`src/rtl/exe_div_seq_pkg.sv`:
```
// Shared types and constants for the execute-stage divide sequencer.
package exe_pkg;

    localparam int unsigned XLEN = 64;

    localparam logic [1:0] DIV_OP_DIV  = 2'b00;
    localparam logic [1:0] DIV_OP_DIVU = 2'b01;
    localparam logic [1:0] DIV_OP_REM  = 2'b10;
    localparam logic [1:0] DIV_OP_REMU = 2'b11;

    localparam logic [6:0] OP_OP         = 7'b0110011;
    localparam logic [6:0] OP_OP32       = 7'b0111011;
    localparam logic [6:0] FUNCT7_MULDIV = 7'b0000001;

    typedef enum logic [2:0] {
        ST_IDLE,
        ST_PREP,
        ST_ITER,
        ST_FIX,
        ST_DONE
    } div_state_t;

    function automatic logic [XLEN-1:0] sext_word(input logic [XLEN-1:0] v);
        return {{(XLEN-32){v[31]}}, v[31:0]};
    endfunction

endpackage

```
`src/rtl/exe_div_seq_if.sv`:
```
// Execute-stage <-> divide sequencer handshake bundle.
interface exe_div_seq_if;

    logic                     DIV_START;
    logic [1:0]               DIV_OP;
    logic                     DIV_WORD;
    logic [exe_pkg::XLEN-1:0] DIV_A;
    logic [exe_pkg::XLEN-1:0] DIV_B;
    logic                     DIV_FLUSH;
    logic                     DIV_BUSY;
    logic                     DIV_DONE;
    logic [exe_pkg::XLEN-1:0] DIV_RESULT;
    logic                     V_EXE_DIV_STALL;

    modport master (
        output DIV_START, DIV_OP, DIV_WORD, DIV_A, DIV_B, DIV_FLUSH,
        input  DIV_BUSY, DIV_DONE, DIV_RESULT, V_EXE_DIV_STALL
    );

    modport slave (
        input  DIV_START, DIV_OP, DIV_WORD, DIV_A, DIV_B, DIV_FLUSH,
        output DIV_BUSY, DIV_DONE, DIV_RESULT, V_EXE_DIV_STALL
    );

endinterface

```
`src/rtl/exe_div_step.sv`:
```
// One restoring-division iteration: shift {rem,quo} left, trial-subtract divisor.
module exe_div_step
    import exe_pkg::*;
(
    input  logic [XLEN-1:0] rem,
    input  logic [XLEN-1:0] quo,
    input  logic [XLEN-1:0] divisor,
    output logic [XLEN-1:0] rem_next,
    output logic [XLEN-1:0] quo_next
);

    logic [XLEN:0] rem_sh;
    logic [XLEN:0] diff;

    // rem < divisor always holds, so the shifted value fits XLEN+1 bits and
    // diff[XLEN] is a clean borrow flag.
    always_comb begin
        rem_sh   = {rem, quo[XLEN-1]};
        diff     = rem_sh - {1'b0, divisor};
        quo_next = {quo[XLEN-2:0], ~diff[XLEN]};
        rem_next = diff[XLEN] ? rem_sh[XLEN-1:0] : diff[XLEN-1:0];
    end

endmodule

```
`src/rtl/exe_div_seq.sv`:
```
// Multi-cycle RV64M divide/remainder sequencer with execute-stage stall.
// Optional one-entry result cache enabled by EXE_DIV_RESULT_CACHE_EN.
module exe_div_seq
    import exe_pkg::*;
(
    input  logic         clk,
    input  logic         RESET_N,
    exe_div_seq_if.slave div_if
);

    div_state_t state, state_next;

    logic [1:0]      op_q;
    logic            word_q;
    logic [XLEN-1:0] a_q, b_q;
    logic [XLEN-1:0] rem_q, quo_q, div_q;
    logic [6:0]      count_q;
    logic            qneg_q, rneg_q;
    logic [XLEN-1:0] result_q;

    logic            accept;
    logic            cache_hit;
    logic [XLEN-1:0] cache_res;

    logic            sgn;
    logic [XLEN-1:0] a_ext, b_ext, a_abs, b_abs, a_min;
    logic            a_neg, b_neg, div_zero, ovf, special;
    logic [XLEN-1:0] sp_quo, sp_rem, sp_res;
    logic [XLEN-1:0] q_fix, r_fix, fix_res;
    logic [XLEN-1:0] step_rem, step_quo;

    assign accept = div_if.DIV_START & ~div_if.DIV_FLUSH;

    exe_div_step u_step (
        .rem      (rem_q),
        .quo      (quo_q),
        .divisor  (div_q),
        .rem_next (step_rem),
        .quo_next (step_quo)
    );

    // Operand conditioning and special-case detection on the latched op (PREP).
    always_comb begin
        sgn      = ~op_q[0];
        a_ext    = word_q ? (sgn ? sext_word(a_q) : {32'b0, a_q[31:0]}) : a_q;
        b_ext    = word_q ? (sgn ? sext_word(b_q) : {32'b0, b_q[31:0]}) : b_q;
        a_neg    = sgn & a_ext[XLEN-1];
        b_neg    = sgn & b_ext[XLEN-1];
        a_abs    = a_neg ? -a_ext : a_ext;
        b_abs    = b_neg ? -b_ext : b_ext;
        a_min    = word_q ? {{(XLEN-31){1'b1}}, 31'b0} : {1'b1, {(XLEN-1){1'b0}}};
        div_zero = (b_ext == '0);
        ovf      = sgn & (a_ext == a_min) & (b_ext == '1);
        special  = div_zero | ovf;
        sp_quo   = div_zero ? '1 : a_ext;
        sp_rem   = div_zero ? a_ext : '0;
        sp_res   = op_q[1] ? sp_rem : sp_quo;
        if (word_q) sp_res = sext_word(sp_res);
    end

    always_comb begin
        q_fix = qneg_q ? -quo_q : quo_q;
        r_fix = rneg_q ? -rem_q : rem_q;
        if (word_q) begin
            q_fix = sext_word(q_fix);
            r_fix = sext_word(r_fix);
        end
        fix_res = op_q[1] ? r_fix : q_fix;
    end

`ifdef EXE_DIV_RESULT_CACHE_EN
    logic            c_valid;
    logic [XLEN-1:0] c_a, c_b, c_quo, c_rem;
    logic            c_sgn, c_word;

    always_comb begin
        cache_hit = c_valid & (div_if.DIV_A == c_a) & (div_if.DIV_B == c_b)
                  & (~div_if.DIV_OP[0] == c_sgn) & (div_if.DIV_WORD == c_word);
        cache_res = div_if.DIV_OP[1] ? c_rem : c_quo;
    end

    always_ff @(posedge clk or negedge RESET_N) begin
        if (!RESET_N) begin
            c_valid <= 1'b0;
            c_a     <= '0;
            c_b     <= '0;
            c_sgn   <= 1'b0;
            c_word  <= 1'b0;
            c_quo   <= '0;
            c_rem   <= '0;
        end else if (state == ST_FIX && !div_if.DIV_FLUSH) begin
            c_valid <= 1'b1;
            c_a     <= a_q;
            c_b     <= b_q;
            c_sgn   <= sgn;
            c_word  <= word_q;
            c_quo   <= q_fix;
            c_rem   <= r_fix;
        end
    end
`else
    always_comb begin
        cache_hit = 1'b0;
        cache_res = '0;
    end
`endif

    always_ff @(posedge clk or negedge RESET_N) begin
        if (!RESET_N) state <= ST_IDLE;
        else          state <= state_next;
    end

    always_comb begin
        state_next = state;
        unique case (state)
            ST_IDLE: if (accept) state_next = cache_hit ? ST_DONE : ST_PREP;
            ST_PREP: begin
                if (div_if.DIV_FLUSH) state_next = ST_IDLE;
                else if (special)     state_next = ST_DONE;
                else                  state_next = ST_ITER;
            end
            ST_ITER: begin
                if (div_if.DIV_FLUSH)     state_next = ST_IDLE;
                else if (count_q == 7'd1) state_next = ST_FIX;
            end
            ST_FIX:  state_next = div_if.DIV_FLUSH ? ST_IDLE : ST_DONE;
            ST_DONE: state_next = ST_IDLE;
            default: state_next = ST_IDLE;
        endcase
    end

    always_comb begin
        div_if.DIV_BUSY        = (state == ST_PREP) | (state == ST_ITER) | (state == ST_FIX);
        div_if.DIV_DONE        = (state == ST_DONE);
        div_if.V_EXE_DIV_STALL = ((state == ST_IDLE) & accept) | div_if.DIV_BUSY;
        div_if.DIV_RESULT      = result_q;
    end

    always_ff @(posedge clk or negedge RESET_N) begin
        if (!RESET_N) begin
            op_q     <= '0;
            word_q   <= 1'b0;
            a_q      <= '0;
            b_q      <= '0;
            rem_q    <= '0;
            quo_q    <= '0;
            div_q    <= '0;
            count_q  <= '0;
            qneg_q   <= 1'b0;
            rneg_q   <= 1'b0;
            result_q <= '0;
        end else begin
            unique case (state)
                ST_IDLE: begin
                    if (accept) begin
                        op_q   <= div_if.DIV_OP;
                        word_q <= div_if.DIV_WORD;
                        a_q    <= div_if.DIV_A;
                        b_q    <= div_if.DIV_B;
                        if (cache_hit) result_q <= cache_res;
                    end
                end
                ST_PREP: begin
                    qneg_q  <= a_neg ^ b_neg;
                    rneg_q  <= a_neg;
                    rem_q   <= '0;
                    div_q   <= b_abs;
                    // Word ops run 32 steps, so the dividend is pre-aligned to the top half.
                    quo_q   <= word_q ? {a_abs[31:0], 32'b0} : a_abs;
                    count_q <= word_q ? 7'd32 : 7'd64;
                    if (special && !div_if.DIV_FLUSH) result_q <= sp_res;
                end
                ST_ITER: begin
                    rem_q   <= step_rem;
                    quo_q   <= step_quo;
                    count_q <= count_q - 7'd1;
                end
                ST_FIX: begin
                    if (!div_if.DIV_FLUSH) result_q <= fix_res;
                end
                default: ;
            endcase
        end
    end

endmodule
```
`src/flat_wrapper.sv`:
```
// flat-port wrapper written by rule: the top's interface ports become plain ports
module exe_div_seq_flat import exe_pkg::*;
  (clk, RESET_N, div_if_DIV_START, div_if_DIV_OP, div_if_DIV_WORD, div_if_DIV_A, div_if_DIV_B, div_if_DIV_FLUSH, div_if_DIV_BUSY, div_if_DIV_DONE, div_if_DIV_RESULT, div_if_V_EXE_DIV_STALL);
  exe_div_seq_if div_if_i ();
  input  logic clk;
  input  logic RESET_N;
  input wire logic [$bits(div_if_i.DIV_START)-1:0] div_if_DIV_START;
  input wire logic [$bits(div_if_i.DIV_OP)-1:0] div_if_DIV_OP;
  input wire logic [$bits(div_if_i.DIV_WORD)-1:0] div_if_DIV_WORD;
  input wire logic [$bits(div_if_i.DIV_A)-1:0] div_if_DIV_A;
  input wire logic [$bits(div_if_i.DIV_B)-1:0] div_if_DIV_B;
  input wire logic [$bits(div_if_i.DIV_FLUSH)-1:0] div_if_DIV_FLUSH;
  output wire logic [$bits(div_if_i.DIV_BUSY)-1:0] div_if_DIV_BUSY;
  output wire logic [$bits(div_if_i.DIV_DONE)-1:0] div_if_DIV_DONE;
  output wire logic [$bits(div_if_i.DIV_RESULT)-1:0] div_if_DIV_RESULT;
  output wire logic [$bits(div_if_i.V_EXE_DIV_STALL)-1:0] div_if_V_EXE_DIV_STALL;
  assign div_if_i.DIV_START = div_if_DIV_START;
  assign div_if_i.DIV_OP = div_if_DIV_OP;
  assign div_if_i.DIV_WORD = div_if_DIV_WORD;
  assign div_if_i.DIV_A = div_if_DIV_A;
  assign div_if_i.DIV_B = div_if_DIV_B;
  assign div_if_i.DIV_FLUSH = div_if_DIV_FLUSH;
  assign div_if_DIV_BUSY = div_if_i.DIV_BUSY;
  assign div_if_DIV_DONE = div_if_i.DIV_DONE;
  assign div_if_DIV_RESULT = div_if_i.DIV_RESULT;
  assign div_if_V_EXE_DIV_STALL = div_if_i.V_EXE_DIV_STALL;
  exe_div_seq u_core (.clk(clk), .RESET_N(RESET_N), .div_if(div_if_i));
endmodule
```
`config.mk`:
```
export PLATFORM = ihp-sg13g2
export DESIGN_NAME = exe_div_seq_flat
export DESIGN_NICKNAME = d
export VERILOG_FILES = /design/src/rtl/exe_div_seq_pkg.sv /design/src/rtl/exe_div_seq_if.sv /design/src/rtl/exe_div_step.sv /design/src/rtl/exe_div_seq.sv /design/src/flat_wrapper.sv
export SDC_FILE = /design/constraint.sdc
export NUM_CORES = 1
export LEC_CHECK = 0
export BUFFER_PORTS_ARGS = -buffer_cell sg13g2_buf_2
export CAP_MARGIN = 20
export CORE_MARGIN = 20
export CORE_UTILIZATION = 47
export CTS_CLUSTER_SIZE = 4
export DETAILED_ROUTE_END_ITERATION = 16
export PLACE_DENSITY = 0.73
export SLEW_MARGIN = 10
export SYNTH_ARGS = -nofsm -noshare
export SYNTH_HDL_FRONTEND = slang
export SYNTH_SLANG_ARGS = --single-unit
```
`constraint.sdc`:
```
create_clock -name clk -period 6 [get_ports clk]
set_clock_uncertainty 0.2 [all_clocks]
set_input_delay 0.3 -clock clk [delete_from_list [all_inputs] [get_ports clk]]
set_output_delay 0.3 -clock clk [all_outputs]
set_load 0.02 [all_outputs]
```
`ihp-sg13g2_excerpts/config.mk`:
```
# Excerpt of ihp-sg13g2/config.mk
# A value set with ?= is a default, which the design's own settings replace.
export DONT_USE_CELLS += \
sg13g2_lgcp_1 \
sg13g2_sighold \
sg13g2_slgcp_1 \
sg13g2_dfrbp_2
export CORE_MARGIN ?= 17.5
export PLACE_DENSITY ?= 0.65
export MIN_ROUTING_LAYER    ?= Metal2
export MAX_ROUTING_LAYER    ?= Metal5
```
`ihp-sg13g2_excerpts/tech.lef`:
```
# Excerpt of ihp-sg13g2/lef/sg13g2_tech.lef
LAYER Metal1
  TYPE ROUTING ;
  DIRECTION HORIZONTAL ;
  PITCH 0.42 ;
  WIDTH 0.16 ;
END Metal1
LAYER Metal2
  TYPE ROUTING ;
  DIRECTION VERTICAL ;
  PITCH 0.48 ;
  WIDTH 0.20 ;
END Metal2
LAYER Metal3
  TYPE ROUTING ;
  DIRECTION HORIZONTAL ;
  PITCH 0.42 ;
  WIDTH 0.20 ;
END Metal3
LAYER Metal4
  TYPE ROUTING ;
  DIRECTION VERTICAL ;
  PITCH 0.48 ;
  WIDTH 0.20 ;
END Metal4
LAYER Metal5
  TYPE ROUTING ;
  DIRECTION HORIZONTAL ;
  PITCH 0.42 ;
  WIDTH 0.20 ;
END Metal5
# Excerpt of ihp-sg13g2/lef/sg13g2_stdcell.lef
SITE CoreSite
  CLASS CORE ;
  SIZE 0.48 BY 3.78 ;
END CoreSite
```
`ihp-sg13g2_excerpts/setRC.tcl`:
```
# Excerpt of ihp-sg13g2/setRC.tcl
# Resistance in kohm and capacitance in pF, per um of wire. Final timing uses extracted values instead.
set_layer_rc -layer Metal2 -resistance 2.53519E-03 -capacitance 1.69121E-04
set_layer_rc -layer Metal3 -resistance 1.54329E-03 -capacitance 1.82832E-04
set_layer_rc -layer Metal4 -resistance 6.31424E-04 -capacitance 1.66454E-04
set_layer_rc -layer Metal5 -resistance 6.84051E-04 -capacitance 8.57431E-05
set_wire_rc -signal -resistance 2.07259E-03 -capacitance 1.73072E-04
set_wire_rc -clock -resistance 2.48603E-03 -capacitance 1.44812E-04
```
`ihp-sg13g2_excerpts/cells.lib`:
```
/* Excerpt of the cell library that the flow read, with its values unchanged. Cells: for some kinds
   of gate, the type with the most instances after synthesis (run 1). It also covers part of the
   worst setup path after synthesis (run 1). Delay tables are given for some arcs of that path, cut
   to the rows and columns near its slews and loads. Of an arc's conditions, only those that set its
   delay on the path are kept. Other cells, attributes and tables are omitted. */
/* ihp-sg13g2/lib/sg13g2_stdcell_typ_1p20V_25C.lib */
library (sg13g2_stdcell_typ_1p20V_25C) {
  delay_model : table_lookup;
  capacitive_load_unit (1,pf);
  leakage_power_unit : "1pW";
  time_unit : "1ns";
  voltage_unit : "1V";
  input_threshold_pct_fall : 50;
  input_threshold_pct_rise : 50;
  nom_temperature : 25;
  nom_voltage : 1.2;
  output_threshold_pct_fall : 50;
  output_threshold_pct_rise : 50;
  slew_lower_threshold_pct_fall : 20;
  slew_lower_threshold_pct_rise : 20;
  slew_upper_threshold_pct_fall : 80;
  slew_upper_threshold_pct_rise : 80;
  operating_conditions (sg13g2_stdcell_typ_1p20V_25C) {
    process : 1;
    temperature : 25;
    voltage : 1.2;
  }
  lu_table_template (TIMING_DELAY_7x7ds1) {
    variable_1 : input_net_transition;
    variable_2 : total_output_net_capacitance;
  }
  cell (sg13g2_a221oi_1) {
    area : 14.5152;
    pin (Y) {
      direction : "output";
      function : "!((A1*A2)+(B1*B2)+C1)";
      timing () {
        related_pin : "C1";
        timing_sense : negative_unate;
        timing_type : combinational;
        when : "(!A1 * !A2 * B1 * !B2)";
        cell_rise (TIMING_DELAY_7x7ds1) {
          index_1 ("0.0186, 0.0966, 0.174");
          index_2 ("0.001, 0.0234");
          values ( \
            "0.0608354, 0.227885", \
            "0.0892334, 0.26018", \
            "0.109292, 0.292247" \
          );
        }
      }
    }
    pin (A1) {
      direction : "input";
      capacitance : 0.00296655;
    }
    pin (A2) {
      direction : "input";
      capacitance : 0.00300247;
    }
    pin (B1) {
      direction : "input";
      capacitance : 0.00292453;
    }
    pin (B2) {
      direction : "input";
      capacitance : 0.00302059;
    }
    pin (C1) {
      direction : "input";
      capacitance : 0.0028559;
    }
  }
  cell (sg13g2_buf_1) {
    area : 7.2576;
    cell_leakage_power : 110.317;
    pin (X) {
      direction : "output";
      function : "A";
    }
    pin (A) {
      direction : "input";
      capacitance : 0.00226339;
    }
  }
  cell (sg13g2_inv_1) {
    area : 5.4432;
    pin (Y) {
      direction : "output";
      function : "!(A)";
      timing () {
        related_pin : "A";
        timing_sense : negative_unate;
        timing_type : combinational;
        cell_fall (TIMING_DELAY_7x7ds1) {
          index_1 ("0.0186, 0.0966, 0.174");
          index_2 ("0.001, 0.0234, 0.039");
          values ( \
            "0.0198838, 0.0721482, 0.106608", \
            "0.0396842, 0.11785, 0.155482", \
            "0.0504068, 0.151895, 0.196172" \
          );
        }
      }
    }
    pin (A) {
      direction : "input";
      capacitance : 0.00286745;
    }
  }
  cell (sg13g2_nand2_1) {
    area : 7.2576;
    cell_leakage_power : 81.2456;
    pin (Y) {
      direction : "output";
      function : "!(A*B)";
    }
    pin (A) {
      direction : "input";
      capacitance : 0.00288593;
    }
    pin (B) {
      direction : "input";
      capacitance : 0.00297812;
    }
  }
  cell (sg13g2_nor4_2) {
    area : 21.7728;
    pin (Y) {
      direction : "output";
      function : "!(A+B+C+D)";
      timing () {
        related_pin : "D";
        timing_sense : negative_unate;
        timing_type : combinational;
        cell_rise (TIMING_DELAY_7x7ds1) {
          index_1 ("0.0966, 0.174");
          index_2 ("0.001, 0.0468");
          values ( \
            "0.0865372, 0.365531", \
            "0.10441, 0.392836" \
          );
        }
      }
    }
    pin (A) {
      direction : "input";
      capacitance : 0.00575888;
    }
    pin (B) {
      direction : "input";
      capacitance : 0.00571716;
    }
    pin (C) {
      direction : "input";
      capacitance : 0.00567206;
    }
    pin (D) {
      direction : "input";
      capacitance : 0.00553397;
    }
  }
  cell (sg13g2_o21ai_1) {
    area : 9.072;
    cell_leakage_power : 126.64;
    pin (Y) {
      direction : "output";
      function : "!((A1+A2)*B1)";
      timing () {
        related_pin : "A2";
        timing_sense : negative_unate;
        timing_type : combinational;
        cell_rise (TIMING_DELAY_7x7ds1) {
          index_1 ("0.0186, 0.0966");
          index_2 ("0.001, 0.0234");
          values ( \
            "0.0584838, 0.216364", \
            "0.0878974, 0.251992" \
          );
        }
      }
    }
    pin (A1) {
      direction : "input";
      capacitance : 0.00337155;
    }
    pin (A2) {
      direction : "input";
      capacitance : 0.0033406;
    }
    pin (B1) {
      direction : "input";
      capacitance : 0.00320963;
    }
  }
  cell (sg13g2_or3_1) {
    area : 12.7008;
    pin (X) {
      direction : "output";
      function : "(A+B+C)";
      timing () {
        related_pin : "C";
        timing_sense : positive_unate;
        timing_type : combinational;
        cell_fall (TIMING_DELAY_7x7ds1) {
          index_1 ("0.0186, 0.0966");
          index_2 ("0.001, 0.0234");
          values ( \
            "0.11264, 0.18736", \
            "0.141305, 0.216676" \
          );
        }
      }
    }
    pin (A) {
      direction : "input";
      capacitance : 0.00259423;
    }
    pin (B) {
      direction : "input";
      capacitance : 0.00252763;
    }
    pin (C) {
      direction : "input";
      capacitance : 0.00240308;
    }
  }
  cell (sg13g2_xor2_1) {
    area : 14.5152;
    pin (X) {
      direction : "output";
      function : "(A^B)";
      timing () {
        related_pin : "B";
        timing_sense : non_unate;
        timing_type : combinational;
        cell_fall (TIMING_DELAY_7x7ds1) {
          index_1 ("0.0186, 0.0966");
          index_2 ("0.001, 0.0234, 0.039");
          values ( \
            "0.0390439, 0.134151, 0.198205", \
            "0.0684126, 0.17613, 0.240803" \
          );
        }
      }
    }
    pin (A) {
      direction : "input";
      capacitance : 0.00574527;
    }
    pin (B) {
      direction : "input";
      capacitance : 0.00513561;
    }
  }
}
```
# [Cells and area after synthesis (run 1), for the excerpt's cell types]
[synth_cell_usage] lib_cell="o21ai_1" count=522 area_um2=4735.6
[synth_cell_usage] lib_cell="nand2_1" count=462 area_um2=3353.0
[synth_cell_usage] lib_cell="buf_1" count=448 area_um2=3251.4
[synth_cell_usage] lib_cell="xor2_1" count=123 area_um2=1785.4
[synth_cell_usage] lib_cell="inv_1" count=97 area_um2=528.0
[synth_cell_usage] lib_cell="a221oi_1" count=44 area_um2=638.7
[synth_cell_usage] lib_cell="or3_1" count=27 area_um2=342.9
[synth_cell_usage] lib_cell="nor4_2" count=6 area_um2=130.6
[synth_cell_usage] lib_cell="other types (25)" count=2108 area_um2=37845.4
[synth_cell_usage] lib_cell="total" count=3837 area_um2=52611.0

# [Slew, load and delay along the worst setup path after synthesis (run 1)]
# Ideal clock, no wire load.
[synth_path_start] kind="reg-to-reg" launch_clock_arrival_ns=0.0000
[synth_path_arcs] lib_cell="dfrbpq_1" pins="CLK->Q" edges="rise->fall" input_transition_ns=0.0000 load_pF=0.0036 cell_delay_ns=0.1515 t_out_ns=0.1515
[synth_path_arcs] lib_cell="buf_4" pins="A->X" edges="fall->fall" input_transition_ns=0.0218 load_pF=0.0227 cell_delay_ns=0.0791 t_out_ns=0.2306
[synth_path_arcs] lib_cell="or4_1" pins="A->X" edges="fall->fall" input_transition_ns=0.0323 load_pF=0.0036 cell_delay_ns=0.2008 t_out_ns=0.4314
[synth_path_arcs] lib_cell="buf_4" pins="A->X" edges="fall->fall" input_transition_ns=0.0438 load_pF=0.0141 cell_delay_ns=0.0837 t_out_ns=0.5151
[synth_path_arcs] lib_cell="nor4_2" pins="C->Y" edges="fall->rise" input_transition_ns=0.0268 load_pF=0.0122 cell_delay_ns=0.1610 t_out_ns=0.6762
[synth_path_arcs] lib_cell="nand4_1" pins="C->Y" edges="rise->fall" input_transition_ns=0.1660 load_pF=0.0104 cell_delay_ns=0.2006 t_out_ns=0.8768
[synth_path_arcs] lib_cell="nor4_2" pins="D->Y" edges="fall->rise" input_transition_ns=0.1577 load_pF=0.0114 cell_delay_ns=0.1660 t_out_ns=1.0428
[synth_path_arcs] lib_cell="nand4_1" pins="B->Y" edges="rise->fall" input_transition_ns=0.1706 load_pF=0.0036 cell_delay_ns=0.1369 t_out_ns=1.1798
[synth_path_arcs] lib_cell="buf_4" pins="A->X" edges="fall->fall" input_transition_ns=0.0947 load_pF=0.0185 cell_delay_ns=0.1113 t_out_ns=1.2910
[synth_path_arcs] lib_cell="or4_1" pins="B->X" edges="fall->fall" input_transition_ns=0.0316 load_pF=0.0026 cell_delay_ns=0.1918 t_out_ns=1.4829
[synth_path_arcs] lib_cell="buf_2" pins="A->X" edges="fall->fall" input_transition_ns=0.0408 load_pF=0.0115 cell_delay_ns=0.0855 t_out_ns=1.5684
[synth_path_arcs] lib_cell="or3_1" pins="C->X" edges="fall->fall" input_transition_ns=0.0316 load_pF=0.0036 cell_delay_ns=0.1259 t_out_ns=1.6943
[synth_path_arcs] lib_cell="(+2 left out)"
[synth_path_arcs] lib_cell="buf_2" pins="A->X" edges="fall->fall" input_transition_ns=0.0408 load_pF=0.0181 cell_delay_ns=0.0945 t_out_ns=2.0437
[synth_path_arcs] lib_cell="or3_1" pins="B->X" edges="fall->fall" input_transition_ns=0.0410 load_pF=0.0026 cell_delay_ns=0.1415 t_out_ns=2.1852
[synth_path_arcs] lib_cell="buf_2" pins="A->X" edges="fall->fall" input_transition_ns=0.0332 load_pF=0.0083 cell_delay_ns=0.0777 t_out_ns=2.2629
[synth_path_arcs] lib_cell="or3_1" pins="C->X" edges="fall->fall" input_transition_ns=0.0268 load_pF=0.0036 cell_delay_ns=0.1242 t_out_ns=2.3870
[synth_path_arcs] lib_cell="buf_4" pins="A->X" edges="fall->fall" input_transition_ns=0.0360 load_pF=0.0180 cell_delay_ns=0.0826 t_out_ns=2.4696
[synth_path_arcs] lib_cell="nor4_2" pins="C->Y" edges="fall->rise" input_transition_ns=0.0293 load_pF=0.0059 cell_delay_ns=0.1243 t_out_ns=2.5939
[synth_path_arcs] lib_cell="inv_1" pins="A->Y" edges="rise->fall" input_transition_ns=0.1140 load_pF=0.0032 cell_delay_ns=0.0501 t_out_ns=2.6440
[synth_path_arcs] lib_cell="o21ai_1" pins="A2->Y" edges="fall->rise" input_transition_ns=0.0339 load_pF=0.0052 cell_delay_ns=0.0942 t_out_ns=2.7382
[synth_path_arcs] lib_cell="xor2_1" pins="B->X" edges="rise->fall" input_transition_ns=0.0896 load_pF=0.0032 cell_delay_ns=0.0760 t_out_ns=2.8143
[synth_path_arcs] lib_cell="o21ai_1" pins="A2->Y" edges="fall->rise" input_transition_ns=0.0521 load_pF=0.0031 cell_delay_ns=0.0862 t_out_ns=2.9004
[synth_path_arcs] lib_cell="a21oi_1" pins="A2->Y" edges="rise->fall" input_transition_ns=0.0721 load_pF=0.0028 cell_delay_ns=0.0714 t_out_ns=2.9719
[synth_path_arcs] lib_cell="a221oi_1" pins="C1->Y" edges="fall->rise" input_transition_ns=0.0462 load_pF=0.0014 cell_delay_ns=0.0740 t_out_ns=3.0458
[synth_path_end] arrival_time_ns=3.0458 required_time_ns=5.6619 slack_ns=2.6160

==> out/summary.log, run 1 <==
[run_status] result of the run complete, but fails checks
[run_status] violations in the final reports max-fanout violations
[critical_path] Top delay family on crit path simple AND/OR/NAND/NOR gates
[critical_path] critical path data required time 6010 ps
[placement] total of buffers placed on input and output ports 201
[critical_path] Worst path max stage delay 410 ps
[synthesis] cell types occupying the most area after synthesis sg13g2_dfrbpq_1 37%, sg13g2_o21ai_1 9.0%, sg13g2_nand2_1 6.4%
[sta] unrepaired setup endpoints after global routing false
[clock_tree] Clock H-tree levels 4
[synthesis] library cell with the largest summed area after synthesis sg13g2_dfrbpq_1
[power_and_ir_drop] Leak Pwr 3530 nW
[sta] Final Setup Violations 0
[critical_path] most frequent CP cell sg13g2_buf_1
[critical_path] Worst Path Buf+Inv 4
[clock_tree] Root Driver sg13g2_buf_16
[synthesis] number of instances in the synthesized netlist 3837
[route] post-detailed-route DRC marker count 0
[critical_path] cell with the largest stage delay on the worst path sg13g2_nor3_1
[hold_path] HP Class reg2reg
[sta] final period utilization 71.9%
[route] post-route antenna net violation count 0
[route] drt initial violations 2095
[sta] hold violation count in the final report 0
[grt] Congestion Overflow GR 0
[cells_and_area] Layout fillers 5917
[placement] final weighted congestion in routability-driven placement 0.567
[sta] post-route minimum period 4310 ps
[floorplanning] number of tap cells inserted 0
[critical_path] worst reg2reg setup slack 1690 ps
[power_and_ir_drop] maximum vdd ir drop 6.95 mV
[synthesis] net count of the mapped netlist 3972
[placement] Placement Cell Area 0.0525 sq mm
[route] detailed-routing wirelength on Metal2 61.9 mm
[flow_run] max-capacitance violation count 0
[cells_and_area] utilization after layout 55.1%
[critical_path] endpoint class of the critical path register
[sta] pins over their fanout limit 1
[route] routed wire length on Metal4 9.74 mm
[placement] hpwl dp 102 mm
[synthesis] flop and latch count out of synthesis 399
[grt] initial antenna violation count 1
[route] via count 27700
[sta] Setup WS post-layout 1690 ps
[route] via-per-instance ratio 6.76
[clock_tree] Num CTS Buffers 117
[route] average wire per cell in the routed design 31.8 microns
[synthesis] synthesized area per cell 13.7 sq um
[clock_tree] post-CTS setup buffer count 0
[route] Metal3 wire length 57.9 mm
[synthesis] proportion of synthesized chip area in sequential cells 37.2%
[critical_path] Crit Path Category reg2reg
[floorplanning] Boundary Pins 202
[grt] maximum number of pins on one net before global-route repair 17
[cells_and_area] share of final-layout standard cells stronger than drive strength 1 8.33%
[synthesis] Synth Cell Area 0.0526 sq mm
[clock_tree] buffers from clock root to sink, at most 3
[cells_and_area] most common cell after layout, fill and taps aside sg13g2_o21ai_1
[clock_tree] CTS tree done
[grt] wire length of the first global-routing pass 194 mm
[grt] GRT Util Overall 11.8%
[sta] maximum operating frequency 232 MHz
[critical_path] Crit Path Max Fanout 8
[critical_path] kind of start point of the critical path register
[floorplanning] die height 375 microns
[cells_and_area] Synth-to-Final Area Change 15.0%
[cells_and_area] highest-count cells in the layout ignoring fill and taps 522 x sg13g2_o21ai_1, 462 x sg13g2_nand2_1, 399 x sg13g2_dfrbpq_1
[sta] max-slew violation count 0
[critical_path] cell-by-cell listing of the critical path or4_1 -> nor4_1 -> nand2b_1 -> or4_1 -> or3_1 -> nor4_1 -> nand3b_1 -> or2_1 -> nor2_1 -> nand3_1 -> nor3_1 -> buf_1 -> buf_1 -> buf_1 -> buf_1 -> o21ai_1 -> nor2_1 -> a21oi_1 -> o21ai_1
[clock_tree] Sink Count 399
[clock_tree] clock network latency to the later pin of the worst-skew pair 350 ps
[sta] relative slew slack 79.3%
[placement] minimum setup slack after placement 1730 ps
[sta] Worst Tran Pin Value 518 ps
[cells_and_area] area of all placed cells without fillers 0.0605 sq mm
[grt] via count of the first global-routing pass 26700
[clock_tree] count of instances resized after the clock tree is built 0
[synthesis] count of different cell masters after synthesis 33
[critical_path] WP data arrival 4320 ps
[clock_tree] clock slew at reported path FFs 20 ps
[floorplanning] die area 0.140 sq mm
[synthesis] Syn. warnings 1
[route] first-pass iteration count of the detailed router 5
[route] uppermost routed layer Metal5
[route] total detailed-routing wirelength 130 mm
[floorplanning] Starting Density 47.9%
[power_and_ir_drop] Pwr per Cell Area 262 mW/mm^2
[cells_and_area] net count of the finished layout 4218
[floorplanning] horizontal extent of the die 375 microns
[floorplanning] standard-cell rows 87
[floorplanning] core region area 0.110 sq mm
[synthesis] post-synth top area share 37.2%
[sta] sum of negative setup slack 0 ps
## repair_timing
| item | in CTS | in global routing |
|---|---|---|
| hold buffers | 134 | 0 |
| endpoints found under the hold margin | 136 | 0 |
| setup endpoints to repair | 0 | 0 |
## stage by stage
step	cells	total power [W]	hold slack [ps]
after floorplan	3837	0.0100	72.7
after global placement	3830	0.0113	73.5
after detailed placement	3830	0.0114	77.1
after CTS	4094	0.0158	81.0
after global routing	4095	0.0167	92.3
final	4095	0.0159	80.2
## report_power, final
group / switching [W] / total [W] / internal (W)
clock network: 0.00115 / 0.00426 / 0.00310
logic: 0.00327 / 0.00565 / 0.00237
registers: 0.00100 / 0.00595 / 0.00495
## per-layer routing
layer | track usage (%) | up-vias
Metal4 | 0.619 | 54
Metal5 | 0.171 | -
Metal2 | 28.4 | 12800
Metal1 | - | 13600
Metal3 | 18.8 | 1252
## flip-flops by register name, summed over array words and instances, names as in the netlist
signal	flops
u_core.a_q	64
u_core.b_q	64
u_core.count_q	7
u_core.div_if.DIV_RESULT	64
u_core.div_q	64
u_core.op_q	2
u_core.qneg_q	1
u_core.quo_q	64
u_core.rem_q	64
u_core.rneg_q	1
u_core.state	3
u_core.word_q	1
## cell usage after synthesis
cell type	number
sg13g2_o21ai_1	522
sg13g2_nand2_1	462
sg13g2_buf_1	448
sg13g2_dfrbpq_1	399
sg13g2_nor2_1	330
sg13g2_a21oi_1	243
sg13g2_xnor2_1	210
sg13g2_mux2_1	142
sg13g2_xor2_1	123
sg13g2_nand2b_1	106
sg13g2_nor2b_1	106
sg13g2_inv_1	97
sg13g2_nor3_1	94
sg13g2_a22oi_1	79
sg13g2_buf_2	52
sg13g2_or2_1	52
sg13g2_nand3_1	46
sg13g2_nor4_1	46
sg13g2_a221oi_1	44
sg13g2_buf_4	41
sg13g2_a21o_1	38
sg13g2_and2_1	33
sg13g2_nand4_1	30
sg13g2_or3_1	27
sg13g2_nand3b_1	22
sg13g2_or4_1	19
sg13g2_nor4_2	6
sg13g2_and3_1	5
sg13g2_and4_1	5
sg13g2_buf_8	5
sg13g2_nor3_2	3
sg13g2_inv_2	1
sg13g2_nor2_2	1
## final timing paths
kind | startpoint | to | cells after the start
max | u_core.b_q[1] | u_core.div_if.DIV_RESULT[9] | 19
max reg2reg | u_core.b_q[1] | u_core.div_if.DIV_RESULT[9] | 19
max in group asynchronous | RESET_N | u_core.b_q[2] | 8
min in group asynchronous | RESET_N | u_core.a_q[11] | 2
min | u_core.div_if.DIV_RESULT[39] | u_core.div_if.DIV_RESULT[39] | 2
min reg2reg | u_core.div_if.DIV_RESULT[39] | u_core.div_if.DIV_RESULT[39] | 2
## kinds of logic after synthesis
kind of cell,count (synthesis),synth area share [%]
flip-flops,399,37.2
buffers and inverters,644,9.45
AND/OR/NAND/NOR,1393,22.4
AO/OA/AOI/OAI,926,17.0
XOR/XNOR,333,9.19
multiplexers,142,4.90
## worst register-to-register path: cells and delay by family, from the launching register on
kind	cells	stage delay, ps
flip-flops	1	220
AND/OR/NAND/NOR	12	2730
buffers and inverters	4	810
AO/OA/AOI/OAI	3	220
## layout make-up
cell class / instances / area (sq um) / area share (%)
repair buffers: 673 / 6460 / 10.7
multi-input cells: 2794 / 28100 / 46.4
clock buffers: 129 / 5850 / 9.67
inverters: 98 / 535 / 0.885
clock inverters: 1 / 5.44 / 0.00900
diodes: 1 / 5.44 / 0.00900
flip-flops and latches: 399 / 19500 / 32.3
Note: power is estimated with default switching activity, not from simulation.
==> inputs of run 2 (changes only) <==
Clock period 6 ns to 4 ns, I/O delays scaled along.
==> run 2 against run 1 <==
  * The run still ends with max-fanout violations unresolved
  * Clock power up 50%
  * Power up 51%
  * Worst hold slack worse by 2.7 ps
  * Non-clock buffer count up 37
  * Clock-buffer cell count unchanged
  * Via count up 0.47%
  * First-iteration DRC count down 6.8%
  * Sequential cell count unchanged
  * Wire length up 2.4%
  * Critical endpoint is now u_core.quo_q[63]
  * Largest cell class unchanged
  * Largest power group unchanged
==> out/summary.log, run 2 (same netlist as run 1, synthesis figures left out) <==
[sta] maximum operating frequency 266 MHz
[cells_and_area] highest-count cells in the layout ignoring fill and taps 522 x sg13g2_o21ai_1, 462 x sg13g2_nand2_1, 399 x sg13g2_dfrbpq_1
[sta] post-route minimum period 3770 ps
[floorplanning] horizontal extent of the die 375 microns
[critical_path] Worst Path Buf+Inv 0
[power_and_ir_drop] Pwr per Cell Area 395 mW/mm^2
[route] drt initial violations 1953
[floorplanning] Starting Density 47.9%
[floorplanning] die height 375 microns
[power_and_ir_drop] Leak Pwr 3500 nW
[route] total detailed-routing wirelength 133 mm
[grt] initial antenna violation count 0
[clock_tree] clock slew at reported path FFs 20 ps
[route] via-per-instance ratio 6.74
[critical_path] kind of start point of the critical path register
[power_and_ir_drop] clock share of power 26.6%
[route] post-route antenna net violation count 0
[route] routed wire length on Metal4 9.62 mm
[critical_path] critical path data required time 3960 ps
[grt] via count of the first global-routing pass 26700
[floorplanning] standard-cell rows 87
[floorplanning] core region area 0.110 sq mm
[critical_path] endpoint class of the critical path register
[power_and_ir_drop] portion of total power attributed to sequential cells 37.1%
[sta] Setup WS post-layout 234 ps
[route] post-detailed-route DRC marker count 0
[sta] unrepaired setup endpoints after global routing false
[run_status] result of the run complete, but fails checks
[floorplanning] Boundary Pins 202
[cells_and_area] most common cell after layout, fill and taps aside sg13g2_o21ai_1
[cells_and_area] share of final-layout standard cells stronger than drive strength 1 8.55%
[grt] Congestion Overflow GR 0
[clock_tree] Sink Count 399
[hold_path] HP Class reg2reg
[critical_path] Crit Path Max Fanout 8
[sta] Final Setup Violations 0
[clock_tree] Root Driver sg13g2_buf_16
[sta] max-slew violation count 0
[route] via count 27800
[flow_run] max-capacitance violation count 0
[critical_path] Top delay family on crit path simple AND/OR/NAND/NOR gates
[grt] maximum number of pins on one net before global-route repair 17
[clock_tree] Clock H-tree levels 4
[critical_path] Worst path max stage delay 360 ps
[power_and_ir_drop] Logic pwr share 36.3%
[placement] Placement Cell Area 0.0527 sq mm
[power_and_ir_drop] cell-internal power 0.0157 W
[cells_and_area] net count of the finished layout 4255
[cells_and_area] Synth-to-Final Area Change 15.6%
[clock_tree] buffers from clock root to sink, at most 3
[critical_path] most frequent CP cell sg13g2_a21oi_1
[clock_tree] Num CTS Buffers 117
[power_and_ir_drop] switching share of power 34.5%
[clock_tree] clock network latency to the later pin of the worst-skew pair 350 ps
[route] first-pass iteration count of the detailed router 5
[sta] relative slew slack 73.4%
[clock_tree] CTS tree done
[sta] pins over their fanout limit 1
[sta] sum of negative setup slack 0 ps
[placement] final weighted congestion in routability-driven placement 0.561
[sta] final period utilization 94.2%
[route] average wire per cell in the routed design 32.3 microns
[critical_path] Crit Path Category reg2reg
[critical_path] cell-by-cell listing of the critical path nor4_1 -> and4_1 -> nand3b_1 -> nor4_2 -> nand3b_1 -> or2_1 -> nor2_1 -> nand3_1 -> or3_1 -> or3_1 -> a21oi_1 -> a21oi_1 -> nor2_1 -> a21oi_1 -> o21ai_1
[power_and_ir_drop] switching component of the power 0.00829 W
[sta] Worst Tran Pin Value 668 ps
[run_status] violations in the final reports max-fanout violations
[route] Metal3 wire length 59.7 mm
[power_and_ir_drop] maximum vdd ir drop 9.20 mV
[cells_and_area] Layout fillers 5978
[cells_and_area] area of the multi-input gates 0.0281 sq mm
[floorplanning] number of tap cells inserted 0
[placement] total of buffers placed on input and output ports 201
[cells_and_area] Storage cell area 0.0195 sq mm
[placement] hpwl dp 104 mm
[cells_and_area] diodes inserted 0
[sta] hold violation count in the final report 0
[placement] minimum setup slack after placement 216 ps
[grt] GRT Util Overall 12.0%
[critical_path] WP data arrival 3720 ps
[critical_path] cell with the largest stage delay on the worst path sg13g2_a21oi_1
[grt] wire length of the first global-routing pass 197 mm
[route] detailed-routing wirelength on Metal2 63.9 mm
[floorplanning] die area 0.140 sq mm
[cells_and_area] area of all placed cells without fillers 0.0608 sq mm
## run 2: cell count changes in the layout (fill, tap and decap cells not counted)
cell	change
sg13g2_buf_1	+27
sg13g2_nor4_2	+1
sg13g2_nor3_1	-1
sg13g2_nor3_2	+1
sg13g2_buf_8	+1
sg13g2_buf_2	+7
sg13g2_nor4_1	-1
sg13g2_buf_4	+2
sg13g2_antennanp	-1
## run 2: layer usage
layer	track usage (%)	vias to the layer above	share of wire, %
Metal5	0	-	0.087
Metal4	0.681	23	7.2
Metal3	19.4	1288	45
Metal2	29.1	12900	48
Metal1	-	13600	-
## run 2: path summary, 6_finish.rpt
kind,start,end,slack (ps),cells past startpoint
max,u_core.a_q[0],u_core.quo_q[63],230,15
min,u_core.div_if.DIV_RESULT[50],u_core.div_if.DIV_RESULT[50],80,2
max reg2reg,u_core.a_q[0],u_core.quo_q[63],230,15
min reg2reg,u_core.div_if.DIV_RESULT[50],u_core.div_if.DIV_RESULT[50],80,2
max in group asynchronous,RESET_N,u_core.div_if.DIV_RESULT[22],2050,7
min in group asynchronous,RESET_N,u_core.a_q[14],300,2
## run 2: repair_timing
| action | CTS | global route |
|---|---|---|
| setup buffers | 0 | 3 |
| gates resized for setup | 0 | 2 |
| hold buffers | 134 | 0 |
| endpoints found under the hold margin | 136 | 0 |
| setup endpoints to repair | 0 | 59 |
## run 2: area by class of cell
cell class                 instances  share of cell area (%)
timing repair buffer             710                    11.1
inverter                          98                   0.880
sequential                       399                    32.1
clock inverter                     1                 0.00895
clock buffer                     129                    9.62
multi-input combinational       2794                    46.2
## run 2: worst reg2reg max path, stage by stage (launching register included)
cell and delay (ps):
sg13g2_dfrbpq_1 290, sg13g2_nor4_1 290, sg13g2_and4_1 260, sg13g2_nand3b_1 160, sg13g2_nor4_2 210, sg13g2_nand3b_1 150, sg13g2_or2_1 160, sg13g2_nor2_1 100
sg13g2_nand3_1 310, sg13g2_or3_1 300, sg13g2_or3_1 230, sg13g2_a21oi_1 360, sg13g2_a21oi_1 220, sg13g2_nor2_1 90, sg13g2_a21oi_1 50, sg13g2_o21ai_1 220
## run 2: power groups by stage
stage / logic (W) / registers (W) / clock network [W]
detailed placement: 0.00834 / 0.00891 / 0
global route: 0.00953 / 0.00909 / 0.00657
global placement: 0.00823 / 0.00891 / 0
CTS: 0.00850 / 0.00889 / 0.00637
floorplan: 0.00718 / 0.00784 / 0
finish: 0.00872 / 0.00891 / 0.00638
## run 2: stage by stage
step                util [%]  power, W  instances  hold WS, ps
floorplan                  -    0.0150       3837         52.7
global placement        48.0    0.0171       3862         74.8
detailed placement      48.0    0.0173       3864         78.0
CTS                     55.3    0.0238       4128         82.3
global route            55.4    0.0252       4131         95.4
finish                  55.4    0.0240       4131         77.6
==> inputs of run 3 (changes only) <==
Settings changed: CTS_BUF_LIST set to sg13g2_buf_2, CTS_CLUSTER_SIZE 4 to not set.
==> run 3 against run 2 <==
  * The run still ends with max-fanout violations unresolved
  * Combinational power grew 0.7%
  * Fmax is essentially flat
  * Sequential cell count is the same
  * Clock-buffer cell count shrank 16
  * Highest routed layer unchanged
  * Non-clock buffer count grew 140
==> out/summary.log, run 3 (same netlist as run 1, synthesis figures left out) <==
[grt] wire length of the first global-routing pass 200 mm
[cells_and_area] share of final-layout standard cells stronger than drive strength 1 8.04%
[placement] final weighted congestion in routability-driven placement 0.561
[power_and_ir_drop] Logic pwr share 45.4%
[sta] Final Setup Violations 0
[route] via count 28700
[floorplanning] number of tap cells inserted 0
[placement] hpwl dp 104 mm
[grt] via count of the first global-routing pass 27300
[power_and_ir_drop] portion of total power attributed to sequential cells 45.8%
[cells_and_area] highest-count cells in the layout ignoring fill and taps 522 x sg13g2_o21ai_1, 462 x sg13g2_nand2_1, 399 x sg13g2_dfrbpq_1
[power_and_ir_drop] clock share of power 8.8%
[hold_path] launch point of the worst hold path u_core.div_if.DIV_RESULT[50]
[sta] post-route minimum period 3770 ps
[sta] pins over their fanout limit 1
[cells_and_area] area of the multi-input gates 0.0281 sq mm
[clock_tree] clock slew at reported path FFs 60 ps
[run_status] result of the run complete, but fails checks
[critical_path] endpoint class of the critical path register
[sta] relative slew slack 78.2%
[route] post-route antenna net violation count 0
[floorplanning] die area 0.140 sq mm
[floorplanning] core region area 0.110 sq mm
[sta] Worst Tran Pin Value 547 ps
[grt] Metal2 demand-to-capacity share in global routing 29.7%
[route] drt initial violations 2188
[cells_and_area] utilization after layout 53.4%
[cells_and_area] Layout fillers 6203
[route] post-detailed-route DRC marker count 0
[critical_path] Crit Path Category reg2reg
[grt] Congestion Overflow GR 0
[sta] max-slew violation count 0
[floorplanning] Starting Density 47.9%
[clock_tree] clock network latency to the later pin of the worst-skew pair 690 ps
[sta] hold violation count in the final report 0
[power_and_ir_drop] maximum vdd ir drop 7.66 mV
[route] routed wire length on Metal4 11.1 mm
[hold_path] cell depth of the worst hold path 2
[clock_tree] buffers from clock root to sink, at most 3
[power_and_ir_drop] cell-internal power 0.0117 W
[critical_path] WP data arrival 4100 ps
[hold_path] end of the worst hold path u_core.div_if.DIV_RESULT[50]
[run_status] violations in the final reports max-fanout violations
[grt] initial antenna violation count 0
[grt] most used routing layer Metal2
[clock_tree] CTS tree done
[grt] Metal4 Usage GRT 0.836%
[grt] GRT Util Overall 12.2%
[clock_tree] Num CTS Buffers 110
[power_and_ir_drop] switching component of the power 0.00764 W
[placement] total of buffers placed on input and output ports 201
[sta] sum of negative setup slack 0 ps
[sta] maximum operating frequency 265 MHz
[critical_path] kind of start point of the critical path register
[cells_and_area] diodes inserted 0
[cells_and_area] Storage cell area 0.0195 sq mm
[floorplanning] standard-cell rows 87
[power_and_ir_drop] Leak Pwr 3530 nW
[cells_and_area] Synth-to-Final Area Change 11.4%
[clock_tree] Sink Count 399
[flow_run] max-capacitance violation count 0
[clock_tree] Root Driver sg13g2_buf_2
[grt] GR Metal3 Demand/Resource 19.3%
[critical_path] critical path data required time 4330 ps
[sta] unrepaired setup endpoints after global routing false
[route] total detailed-routing wirelength 136 mm
[hold_path] HP Class reg2reg
[critical_path] Reg2Reg Launch Point u_core.b_q[1]
[clock_tree] Clock H-tree levels 4
[cells_and_area] net count of the finished layout 4388
[route] average wire per cell in the routed design 31.5 microns
[floorplanning] horizontal extent of the die 375 microns
[critical_path] worst reg2reg path endpoint u_core.div_if.DIV_RESULT[38]
[route] Metal3 wire length 59.6 mm
[critical_path] worst reg2reg setup slack 230 ps
[sta] final period utilization 94.2%
[route] detailed-routing wirelength on Metal2 64.5 mm
[sta] post-route worst hold slack 87.7 ps
[route] first-pass iteration count of the detailed router 5
[power_and_ir_drop] Pwr per Cell Area 330 mW/mm^2
[floorplanning] die height 375 microns
[critical_path] number of cells on the worst reg-to-reg path 20
[critical_path] Crit Path Max Fanout 8
[cells_and_area] most common cell after layout, fill and taps aside sg13g2_o21ai_1
[route] via-per-instance ratio 6.64
[power_and_ir_drop] switching share of power 39.5%
[grt] maximum number of pins on one net before global-route repair 17
[floorplanning] Boundary Pins 202
[power_and_ir_drop] final total power 0.0193 W
-- run 3: how the worst max path moves through the flow --
stage | from | end | depth (start not counted)
2_1_floorplan | u_core.rem_q[2] | u_core.div_if.DIV_RESULT[63] | 25
3_3_place_gp | u_core.rem_q[3] | u_core.div_if.DIV_RESULT[63] | 17
3_5_place_dp | u_core.b_q[1] | u_core.div_if.DIV_RESULT[12] | 17
4_1_cts | u_core.b_q[1] | u_core.div_if.DIV_RESULT[38] | 19
5_1_grt | u_core.b_q[1] | u_core.div_if.DIV_RESULT[6] | 19
6_report | u_core.b_q[1] | u_core.div_if.DIV_RESULT[38] | 20
-- run 3: worst max-delay path, stage by stage (launching register included) --
cell and delay [ps]:
sg13g2_dfrbpq_1 230, sg13g2_or4_1 250, sg13g2_nor4_1 190, sg13g2_nand2b_1 170, sg13g2_or4_1 230, sg13g2_or3_1 140
sg13g2_nor4_1 270, sg13g2_nand3b_1 300, sg13g2_or2_1 200, sg13g2_nor2_1 120, sg13g2_nand3_1 130, sg13g2_buf_4 130
sg13g2_nor2_1 100, sg13g2_nor3_1 70, sg13g2_inv_1 50, sg13g2_nand2_1 190, sg13g2_buf_2 210, sg13g2_buf_1 160
sg13g2_buf_1 160, sg13g2_nand2_1 60, sg13g2_o21ai_1 60
-- run 3: metrics by stage --
stage               worst slack, ps  cell area [sq um]  instances
global placement                334              52700       3862
global route                   11.4              58600       4315
CTS                             186              58600       4312
detailed placement              216              52700       3864
floorplan                       616              52600       3837
finish                          231              58600       4315
-- run 3: power groups by stage --
stage / combinational (W) / clock (W) / sequential, W
6_report: 0.00878 / 0.00170 / 0.00885
5_1_grt: 0.00960 / 0.00185 / 0.00902
4_1_cts: 0.00856 / 0.00165 / 0.00883
3_5_place_dp: 0.00834 / 0 / 0.00891
3_3_place_gp: 0.00823 / 0 / 0.00891
2_1_floorplan: 0.00718 / 0 / 0.00784
-- run 3: repair_timing --
item / CTS / global route
gates resized for setup: 0 / 2
setup endpoints to repair: 0 / 65
endpoints found under the hold margin: 208 / 0
hold buffers: 274 / 0
setup buffers: 0 / 3
-- run 3: final cells by class --
| cell class | instances | share of cell area (%) |
|---|---|---|
| Sequential cell | 399 | 33.3 |
| Multi-Input combinational cell | 2794 | 47.9 |
| Clock inverter | 61 | 0.603 |
| Inverter | 98 | 0.913 |
| Timing Repair Buffer | 850 | 15.5 |
| Clock buffer | 113 | 1.75 |
-- run 3: metal layers --
metal	share of wire, %	up-vias
Metal5	0.42	-
Metal1	-	13900
Metal2	47	13300
Metal4	8.2	55
Metal3	44	1465
